==> config.mk <==
export PLATFORM = ihp-sg13g2
export DESIGN_NAME = sixteen_bit_prio_decoder
export DESIGN_NICKNAME = d
export VERILOG_FILES = /design/src/rtl/sixteen_bit_prio_decoder.sv
export SDC_FILE = /design/constraint.sdc
export NUM_CORES = 1
export LEC_CHECK = 0
export BUFFER_PORTS_ARGS = -buffer_cell sg13g2_buf_1
export CAP_MARGIN = 20
export CORE_MARGIN = 25
export CORE_UTILIZATION = 53
export DETAILED_ROUTE_END_ITERATION = 7
export GPL_TIMING_DRIVEN = 0
export HOLD_SLACK_MARGIN = 0.03
export PLACE_DENSITY = 0.8
export SYNTH_ARGS = -nofsm -noshare
export SYNTH_HDL_FRONTEND = slang
export SYNTH_SLANG_ARGS = --single-unit
==> constraint.sdc <==
create_clock -name clk -period 1.6 [get_ports clk]
set_clock_uncertainty 0.2 [all_clocks]
set_input_delay 0.08 -clock clk [delete_from_list [all_inputs] [get_ports clk]]
set_output_delay 0.08 -clock clk [all_outputs]
set_load 0.02 [all_outputs]
==> src/rtl/sixteen_bit_prio_decoder.sv <==
// Priority decoder: expands an encoded index into a one-hot vector held for
// HOLD cycles, with a sticky OR-accumulation of every decoded line.
module sixteen_bit_prio_decoder #(
    parameter int WIDTH = 16,
    parameter int IDX_W = 4,
    parameter int HOLD  = 4
) (
    input  logic             clk,
    input  logic             rst_n,
    input  logic             idx_valid,
    output logic             idx_ready,
    input  logic [IDX_W-1:0] idx,
    input  logic             idx_none,
    output logic [WIDTH-1:0] Y,
    output logic             y_valid,
    output logic             done,
    output logic [WIDTH-1:0] sticky,
    input  logic             sticky_clr,
    output logic             err
);

    typedef enum logic {
        IDLE,
        HOLD_ST
    } state_t;

    localparam logic [IDX_W:0] W_LIM    = (IDX_W + 1)'(WIDTH);
    localparam logic [7:0]     CNT_INIT = 8'(HOLD - 1);

    state_t           state;
    state_t           state_nx;
    logic [7:0]       cnt;
    logic             xfer;
    logic             oor;
    logic             last;
    logic [WIDTH-1:0] dec;

    assign idx_ready = (state == IDLE);
    assign xfer      = idx_valid && idx_ready;
    assign oor       = ({1'b0, idx} >= W_LIM);
    assign last      = (state == HOLD_ST) && (cnt == 8'd0);

    // Out-of-range and "none" indices fall through to an all-zero vector
    always_comb begin
        dec = '0;
        for (int i = 0; i < WIDTH; i++) begin
            dec[i] = !idx_none && (idx == IDX_W'(i));
        end
    end

    always_comb begin
        state_nx = state;
        unique case (state)
            IDLE:    if (xfer) state_nx = HOLD_ST;
            HOLD_ST: if (cnt == 8'd0) state_nx = IDLE;
            default: state_nx = IDLE;
        endcase
    end

    always_ff @(posedge clk or negedge rst_n) begin
        if (!rst_n) begin
            state <= IDLE;
        end else begin
            state <= state_nx;
        end
    end

    always_ff @(posedge clk or negedge rst_n) begin
        if (!rst_n) begin
            Y       <= '0;
            y_valid <= 1'b0;
            done    <= 1'b0;
            cnt     <= 8'd0;
            err     <= 1'b0;
        end else begin
            done <= last;
            if (xfer) begin
                Y       <= dec;
                y_valid <= 1'b1;
                cnt     <= CNT_INIT;
                err     <= err | (!idx_none && oor);
            end else if (state == HOLD_ST) begin
                if (cnt != 8'd0) begin
                    cnt <= cnt - 8'd1;
                end else begin
                    Y       <= '0;
                    y_valid <= 1'b0;
                end
            end
        end
    end

    // Clear takes effect before the new line is OR-ed in
    always_ff @(posedge clk or negedge rst_n) begin
        if (!rst_n) begin
            sticky <= '0;
        end else if (xfer) begin
            sticky <= (sticky_clr ? '0 : sticky) | dec;
        end else if (sticky_clr) begin
            sticky <= '0;
        end
    end

endmodule

Word-level counts from Yosys, hierarchy flattened. Index checks and enable logic that the tools add are counted.

Bits in registers: 43. Input bits: 9. Output and inout port bits: 36. Word-level logic and storage cells: 65.

$add $sub $neg: 1. Eq/ne operators: 16. Mux-type cells: 14. Bitwise gates (word level): 2. Reductions and logical operators: 26.

Operator list (number): two-way mux 16 bit (5); == test 4 bit, second input constant (8); two-way mux 8 bit (3); logical AND 1 bit (18); == test 4 x 3 -> 1 bit, second input constant (4); bitwise OR 16 bit (1); == test 4 x 2 -> 1 bit, second input constant (2); zero test 8 bit (1); nonzero test 8 bit (1); subtractor 8 x 1 -> 8 bit, second input constant (1); two-way mux 1 bit (5); == test 4 x 1 -> 1 bit, second input constant (1); zero test 4 bit (1); AND reduction 2 bit (2); nonzero test 2 bit (2); inequality test 2 bit, second input constant (1); one-hot mux 1 bit (2 select lines) (1); zero test 1 bit (1); inverter 1 bit (1).

Depth between registers and ports, before layout. Gate-level depths: netlist (run 1).

Depth in word-level cells: 4. Gate-level depth with buffers: 5. Depth with buffers taken out: 4.

Worst setup path after synthesis (run 1). OpenSTA, ideal clock, no wires.

Path kind: register -> register. Start point: register cnt[0]. End point: register Y[8]. Setup time: 0.119 ns. Arrival time: 0.888 ns. Setup slack: 0.393 ns. Cell stages (with the launch flop): 6. Clock period less this slack: 1.207 ns. Cell sequence: dfrbpq_1 nor3_2 nand3_1 a21o_1 buf_4 a21o_1.

Cells in the longest elaborated chain, start to end: 3.

Ends and longest elaborated chain: start, declared (line 32) `logic [7:0] cnt;`; start signal, assigned (line 84) `cnt <= cnt - 8'd1;`; nonzero test 8 bit (line 83) `if (cnt != 8'd0) begin`; inequality test 2 bit (no source line); AND reduction 2 bit (no source line); end signal, assigned (line 70) `Y <= '0;`; end signal, assigned (line 78) `Y <= dec;`; end signal, assigned (line 86) `Y <= '0;`; end, declared (line 14) `output logic [WIDTH-1:0] Y,`.

No other way between the ends. A chain may end at the register's enable or synchronous reset.

Worst setup path after layout (run 1).
Start point: input idx_valid. End point: register sticky[12].

Cells in the longest elaborated chain, start to end: 2.

Ends and longest elaborated chain: start, declared (line 10) `input logic idx_valid,`; logical AND 1 bit (line 39) `assign xfer = idx_valid && idx_ready;`; two-way mux 16 bit (line 97) `end else if (xfer) begin`; end signal, assigned (line 98) `sticky <= (sticky_clr ? '0 : sticky) | dec;`; end, declared (line 17) `output logic [WIDTH-1:0] sticky,`.

No other way between the ends.

==> impl_metrics.toml, run 1 <==
[sta]
slew_headroom = 0.8622
fin_crit_sh = 0.9685
grt_setup_unrepaired = "false"
fmaxAchievable_mhz = 645.3
final-hold-violation-count = 0
fin_hold_ws_ps = 88.76
drv_fanout = 0
worst_slew_pin_slew_ps = 345.4
finalSetupTns_ps = 0
report.final.slew_viol_count = 0
finalCriticalPeriod_ps = 1550
setup_viol = 0

[routing]
drtAntennaViolNets = 0
first_pass_iters = 4
routedWlPerCell_um = 25.03
vias = 1533
drcViolationCount = 0
drt_iter0_drc = 77
drt-vias-per-instance = 5.919
wl_um = 6484

[layout]
fin_cells = 259
area_growth_pct = 21.78
nets = 265
drive_gt1_frac = 0.07722
antenna_cells = 0
fillers = 287

[worst_setup_path]
crit_required_ps = 1510
cp_cell_sequence = "buf_1 > dlygate4sd3_1 > nor2b_1 > nand4_1 > buf_2 > o21ai_1 > dlygate4sd3_1"
critPathCaptureType = "flop"
worstSetupPathType = "in -> reg"
crit_family = "buffers and inverters"
path_buf_inv = 4
cpMaxStageDelayCell = "dlygate4sd3_1"
path_depth = 7
reg2reg_from = "state"
r2r_cells = 5
reg2reg_slack_ps = 170
crit_fanout = 8
critPathLaunchType = "input port"
crit_top_cell = "dlygate4sd3_1"
r2r-end = "sticky[12]"
cp_slowest_stage_delay_ps = 390
arrival_ps = 1460

[logic_synthesis]
syn_area_sq_mm = 0.003366
synth_ff_type = "dfrbpq_1"
synth_top_area_frac = 0.6259
synth_area_leaders = "dfrbpq_1 (63%), o21ai_1 (7.5%), a21o_1 (5.3%), nand2b_1 (3.8%), inv_1 (3.2%)"
yosys_warnings = 1
syn_nets = 190
syn_inst = 181
synth_seq_area_share = 0.6259
ys_types = 27
yosys.area.top_type = "dfrbpq_1"
synth-seq-cells = 43
synth.avg_cell_area_sq_um = 18.60

[clock_network]
postCtsSetupRepairBufs = 0
cts_inserted_buffers = 9
cts.sinks = 43
clock_latency_ps = 220
cts_tree = "done"
cts_buffer_depth = 2
cts-root-buf = "buf_4"
htreeDepth = 3
clkTransAtPathRegs_ps = 50

[flow_run]
drv_cap = 0

[global_route]
grt_pass1_wl_um = 10660
grt.total_usage = 0.05589
first_global_vias = 1672
grt.overflow.total = 0
grt_max_degree = 9
antenna_found_initial = 0

[placement]
place.gp.congestion = 0.5096
port_buffers = 42
dp_hpwl_um = 4887
placed_cells = 234

[power_and_ir_drop]
clockPowerShare = 0.178
sw_frac_of_total = 0.2205
power.share.sequential = 0.648
p_sw_uw = 559.1
internal_power_uw = 1977
ir_drop_mv = 6.443
p_leak_uw = 0.1397
finalPower_uw = 2536
p_per_area_mw_per_mm2 = 618.8
combPwrFrac = 0.174

[status]
status = "complete, no violations"

[floorplanning]
initial_core_util = 0.5621
die-area_sq_mm = 0.01682
ioPinCount = 45
taps = 0
dieWidth_um = 129.7
die_height_um = 129.7
core_sq_mm = 0.005988
rows = 20

[hold_path]
min_path_type = "reg -> reg"
hold_depth = 2
hp-start = "sticky[0]"
hold_end = "sticky[0]"
==> power groups by stage <==
stage / clock [uW] / sequential (uW) / combinational, uW
CTS: 462 / 1640 / 440
floorplan: 0 / 1680 / 271
finish: 452 / 1640 / 442
global route: 510 / 1650 / 496
global placement: 0 / 1660 / 413
detailed placement: 0 / 1660 / 424
==> worst min-delay path: stages, from the launching register on <==
cell	delay, ps
dfrbpq_1	180
inv_1	30
o21ai_1	50
==> Yosys cell counts, types with 3 or more instances <==
library cell  count
nor2b_1           4
or2_1             3
nand4_1           3
nor2_1            9
nand2b_1         14
nor3_1            7
a21o_1           14
inv_1            20
and2_1            3
nand2_1           6
dfrbpq_1         43
buf_1             3
o21ai_1          28
nand3_1           7
==> sequential cells by signal, indices dropped and copies added, names as in the netlist <==
signal / flops
done: 1
cnt: 8
y_valid: 1
sticky: 16
Y: 16
state: 1
==> final cells by class <==
class | instances | area [sq um] | share of cell area
tie cells | 1 | 7.258 | 0.001771
flip-flops and latches | 43 | 2107 | 0.5139
clock inverters | 5 | 27.22 | 0.006640
multi-input cells | 111 | 1096 | 0.2674
plain buffers | 6 | 56.25 | 0.01372
inverters | 20 | 108.9 | 0.02656
clock buffers | 9 | 130.6 | 0.03187
repair buffers | 64 | 566.1 | 0.1381
==> logic make-up (layout without fill, tap and decap cells) <==
group / Yosys count / in the layout / synth area share
compound gates: 46 / 46 / 0.1412
buf+inv: 26 / 104 / 0.04852
mux: 1 / 1 / 0.005391
other cells: 1 / 1 / 0.002156
simple gates: 64 / 64 / 0.1768
flops: 43 / 43 / 0.6259
==> how the worst max path moves through the flow <==
stage / start / end / slack [ps]
2_1_floorplan: cnt[0] / Y[8] / 390
3_3_place_gp: rst_n / Y[5] / 80
3_5_place_dp: cnt[0] / Y[11] / 260
4_1_cts: idx_valid / Y[4] / 30
5_1_grt: idx_valid / sticky[4] / 4
6_report: idx_valid / sticky[12] / 50
==> per-stage QoR <==
step           setup slack, ps    util  area [sq um]
3_5_place_dp             261.2  0.6264          3750
4_1_cts                  29.02  0.6827          4088
5_1_grt                  3.587  0.6845          4099
3_3_place_gp             79.94  0.6130          3671
6_report                 50.35  0.6845          4099
2_1_floorplan            393.3       -          3366
==> per-layer routing <==
layer   track usage  vias up  wire length, um
Metal1            -      792                -
Metal2       0.1318      709             3044
Metal4            0        3              184
Metal3      0.09554       29             3243
Metal5            0        -               11
==> layout by cell type, fill, tap and decap left out, types with 7 or more instances in the layout <==
| master | Yosys | routed |
|---|---|---|
| buf_1 | 3 | 54 |
| dfrbpq_1 | 43 | 43 |
| o21ai_1 | 28 | 28 |
| inv_1 | 20 | 25 |
| nand2b_1 | 14 | 14 |
| a21o_1 | 14 | 14 |
| dlygate4sd3_1 | 0 | 11 |
| buf_4 | 1 | 10 |
| nor2_1 | 9 | 9 |
| nand3_1 | 7 | 7 |
==> timing repair <==
item / in CTS / in global routing
endpoints found under the hold margin: 34 / 0
endpoints found under the setup margin: 0 / 3
resized for setup: 0 / 3
hold buffers: 11 / 0
No activity file was read; power rests on OpenSTA's default activity.
==> run 2: changes to the inputs <==
--- a/config.mk
+++ b/config.mk
@@ -13,6 +13,7 @@
 export GPL_TIMING_DRIVEN = 0
 export HOLD_SLACK_MARGIN = 0.03
 export PLACE_DENSITY = 0.8
+export RECOVER_POWER = 100
 export SYNTH_ARGS = -nofsm -noshare
 export SYNTH_HDL_FRONTEND = slang
 export SYNTH_SLANG_ARGS = --single-unit
==> impl_metrics.toml, run 2 (synthesis results as in run 1) <==
[status]
status = "complete, no violations"

[global_route]
antenna_found_initial = 0
grt_max_degree = 9
grt_pass1_wl_um = 10660
grt.overflow.total = 0
first_global_vias = 1672
grt.total_usage = 0.05589

[floorplanning]
dieWidth_um = 129.7
ioPinCount = 45
rows = 20
taps = 0
die_height_um = 129.7
die-area_sq_mm = 0.01682
core_sq_mm = 0.005988
initial_core_util = 0.5621

[sta]
finalSetupTns_ps = 0
finalCriticalPeriod_ps = 1556
drv_fanout = 0
slew_headroom = 0.8623
worst_slew_pin_slew_ps = 345.2
setup_viol = 0
fmaxAchievable_mhz = 642.8
grt_setup_unrepaired = "false"
fin_hold_ws_ps = 88.76
fin_crit_sh = 0.9723
final-hold-violation-count = 0
report.final.slew_viol_count = 0

[power_and_ir_drop]
p_leak_uw = 0.1399
p_per_area_mw_per_mm2 = 618.4
finalPower_uw = 2529
ir_drop_mv = 6.366

[placement]
placed_cells = 234
dp_hpwl_um = 4887
port_buffers = 42
place.gp.congestion = 0.5096

[clock_network]
clock_latency_ps = 230
postCtsSetupRepairBufs = 0
clkTransAtPathRegs_ps = 50
cts.sinks = 43
cts_tree = "done"
cts-root-buf = "buf_4"
cts_buffer_depth = 2
htreeDepth = 3
cts_inserted_buffers = 9

[flow_run]
drv_cap = 0

[layout]
drive_gt1_frac = 0.06950
nets = 265
layout_common_cells = "buf_1 (55), dfrbpq_1 (43), o21ai_1 (28)"
top_regs = "Y: 16 flops, sticky: 16 flops, cnt: 8 flops"
area_growth_pct = 21.51
fin_cells = 259
antenna_cells = 0
final_common_cell = "buf_1"

[worst_setup_path]
worstSetupPathType = "in -> reg"
critPathCaptureType = "flop"
arrival_ps = 1470
critPathLaunchType = "input port"
crit_required_ps = 1510
crit_fanout = 8

[routing]
drcViolationCount = 0
drt-vias-per-instance = 5.892
wl_um = 6488
first_pass_iters = 4
drtAntennaViolNets = 0
vias = 1526
routedWlPerCell_um = 25.05
drt_iter0_drc = 89

[hold_path]
min_path_type = "reg -> reg"
[run 2: cell types whose count changed in the layout (fill, tap and decap cells not counted)]
| cell | change |
|---|---|
| buf_2 | -1 |
| buf_1 | +1 |
| nor3_2 | -1 |
| nor3_1 | +1 |
[run 2: area by class of cell]
cell class,instances,area (sq um)
inverter,20,108.9
clock buffer,9,130.6
fill,288,1898
buffer,6,54.43
clock inverter,5,27.22
multi-input combinational,111,1089
tie,1,7.258
timing repair buffer,64,566.1
sequential,43,2107
[run 2: worst max-delay path, cell delays in order]
cell           delay (ps)
buf_1                  50
dlygate4sd3_1         370
nor2b_1               160
nand4_1               150
buf_2                 150
o21ai_1               110
dlygate4sd3_1         390
[run 2: worst paths after layout]
path,slack [ps],startpoint,endpoint,cells after the start
hold reg to reg,90,sticky[0],sticky[0],2
max in group asynchronous,430,rst_n,Y[0],5
hold / removal,90,sticky[0],sticky[0],2
min in group asynchronous,340,rst_n,sticky[5],3
setup reg to reg,110,cnt[0],Y[14],5
setup / recovery,40,idx_valid,sticky[12],7
[run 2: power by group]
part	total (uW)	internal, uW	switching (uW)
clock	453	216	237
sequential	1640	1590	49.3
combinational	437	167	270
total	2530	1970	557
[run 2: metrics by stage]
step,worst slack [ps],instance area [sq um],util
after detailed placement,261.2,3750,0.6264
after floorplan,393.3,3366,-
after global placement,79.94,3671,0.6130
final,44.31,4090,0.6830
after global routing,3.587,4090,0.6830
after CTS,29.02,4088,0.6827
[run 2: what timing repair did]
item	CTS	global route
hold buffers	11	0
endpoints found under the setup margin	0	3
resized for setup	0	3
hold endpoints to repair	34	0
[run 2: metal layers]
layer   share of wire  wire length, um  GRT usage
Metal5              0                0          0
Metal2           0.47             3076     0.1318
Metal4          0.025              162          0
Metal3           0.50             3249    0.09554
==> run 3: changes to the inputs <==
--- a/config.mk
+++ b/config.mk
@@ -8,11 +8,12 @@
 export BUFFER_PORTS_ARGS = -buffer_cell sg13g2_buf_1
 export CAP_MARGIN = 20
 export CORE_MARGIN = 25
-export CORE_UTILIZATION = 53
+export CORE_UTILIZATION = 55
+export CTS_BUF_LIST = sg13g2_buf_8
 export DETAILED_ROUTE_END_ITERATION = 7
 export GPL_TIMING_DRIVEN = 0
 export HOLD_SLACK_MARGIN = 0.03
-export PLACE_DENSITY = 0.8
+export PLACE_DENSITY = 0.83
 export RECOVER_POWER = 100
 export SYNTH_ARGS = -nofsm -noshare
 export SYNTH_HDL_FRONTEND = slang
==> impl_metrics.toml, run 3 (synthesis results as in run 1) <==
[worst_setup_path]
path_buf_inv = 3
arrival_ps = 1330
crit_required_ps = 1440
crit_top_cell = "dlygate4sd3_1"
worstSetupPathType = "in -> reg"
critPathCaptureType = "flop"
cp_cell_sequence = "dlygate4sd3_1 > buf_1 > nor3_2 > nand3_1 > dlygate4sd3_1 > o21ai_1"
crit_family = "buffers and inverters"
critPathLaunchType = "input port"
cp_slowest_stage_delay_ps = 420
cpMaxStageDelayCell = "dlygate4sd3_1"
crit_fanout = 4

[layout]
fin_cells = 258
post-route-util = 0.7077
drive_gt1_frac = 0.06202
antenna_cells = 0
final_common_cell = "buf_1"
layout_common_cells = "buf_1 (59), dfrbpq_1 (43), o21ai_1 (28)"
top_regs = "Y: 16 flops, sticky: 16 flops, cnt: 8 flops"
area_growth_pct = 23.61
nets = 264
fillers = 281

[global_route]
grt.overflow.total = 0
antenna_found_initial = 0
grt_max_degree = 9
grt_use_metal2 = 0.1451
grt_pass1_wl_um = 10270
first_global_vias = 1625
use_metal3 = 0.09649
grt.total_usage = 0.05905
top_usage_layer = "Metal2"
metal4_usage = 0

[sta]
setup_viol = 0
setup_slack_ps = 105.4
worst_slew_pin_slew_ps = 309.5
fin_crit_sh = 0.9342
slew_headroom = 0.8765
final-hold-violation-count = 0
finalSetupTns_ps = 0
report.final.slew_viol_count = 0
finalCriticalPeriod_ps = 1495
fin_hold_ws_ps = 17.64
grt_setup_unrepaired = "false"
fmaxAchievable_mhz = 669.1
drv_fanout = 0

[routing]
drtAntennaViolNets = 0
drt-vias-per-instance = 5.969
drcViolationCount = 0
wl_um = 6720
routedWlPerCell_um = 26.05
first_pass_iters = 4
drt_iter0_drc = 101
vias = 1540

[power_and_ir_drop]
p_sw_uw = 606.7
power.share.sequential = 0.592
ir_drop_mv = 7.667
sw_frac_of_total = 0.2178
clockPowerShare = 0.251
combPwrFrac = 0.157
p_per_area_mw_per_mm2 = 669.7
internal_power_uw = 2179
p_leak_uw = 0.1290

[placement]
post-place-ws_ps = 255.1
dp_hpwl_um = 5030
placed_cells = 234
place.gp.congestion = 0.5542
port_buffers = 42

[clock_network]
cts_buffer_depth = 2
postCtsSetupRepairBufs = 0
clkTransAtPathRegs_ps = 30
clock_latency_ps = 170
htreeDepth = 3
cts_tree = "done"
cts_inserted_buffers = 9
cts.sinks = 43
cts-root-buf = "buf_8"

[floorplanning]
ioPinCount = 45
initial_core_util = 0.5725
dieWidth_um = 128.2
die_height_um = 128.2
core_sq_mm = 0.005879
rows = 20
taps = 0
die-area_sq_mm = 0.01644

[status]
status = "complete, no violations"

[hold_path]
min_path_type = "in -> async"

[flow_run]
drv_cap = 0
## run 3: area by class of cell
type | count | area (sq um) | share of cell area
clock buffers | 9 | 212.3 | 0.05102
clock inverters | 5 | 27.22 | 0.006542
flip-flops and latches | 43 | 2107 | 0.5063
tie cells | 1 | 7.258 | 0.001744
plain buffers | 6 | 43.55 | 0.01047
repair buffers | 63 | 547.9 | 0.1317
multi-input cells | 111 | 1107 | 0.2660
inverters | 20 | 108.9 | 0.02617
## run 3: worst paths after layout
check | startpoint | end | slack [ps] | cells after the start
max | idx[3] | sticky[4] | 110 | 6
min | rst_n | sticky[6] | 20 | 2
max reg2reg | state | sticky[4] | 140 | 5
min reg2reg | sticky[0] | sticky[0] | 90 | 2
max in group asynchronous | rst_n | sticky[13] | 740 | 4
min in group clk | idx_valid | cnt[1] | 60 | 4
## run 3: repair_timing
action                                 4_1_cts  5_1_grt
hold buffers                                10        0
resized for setup                            0        2
endpoints found under the hold margin       24        0
setup endpoints to repair                    0        2
## run 3: layer usage
metal | wire [um] | share of wire
Metal5 | 0 | 0
Metal4 | 83 | 0.012
Metal3 | 3180 | 0.47
Metal2 | 3456 | 0.51
## run 3: power groups by stage
stage	Sequential, uW	Clock (uW)	Combinational, uW
2_1_floorplan	1680	0	271
3_3_place_gp	1660	0	409
3_5_place_dp	1660	0	429
4_1_cts	1650	706	448
5_1_grt	1660	744	491
6_report	1650	699	438
## run 3: through the flow
step           power [uW]  instance area, sq um
2_1_floorplan        1948                  3366
3_3_place_gp         2066                  3671
3_5_place_dp         2090                  3750
4_1_cts              2802                  4153
5_1_grt              2894                  4160
6_report             2786                  4160
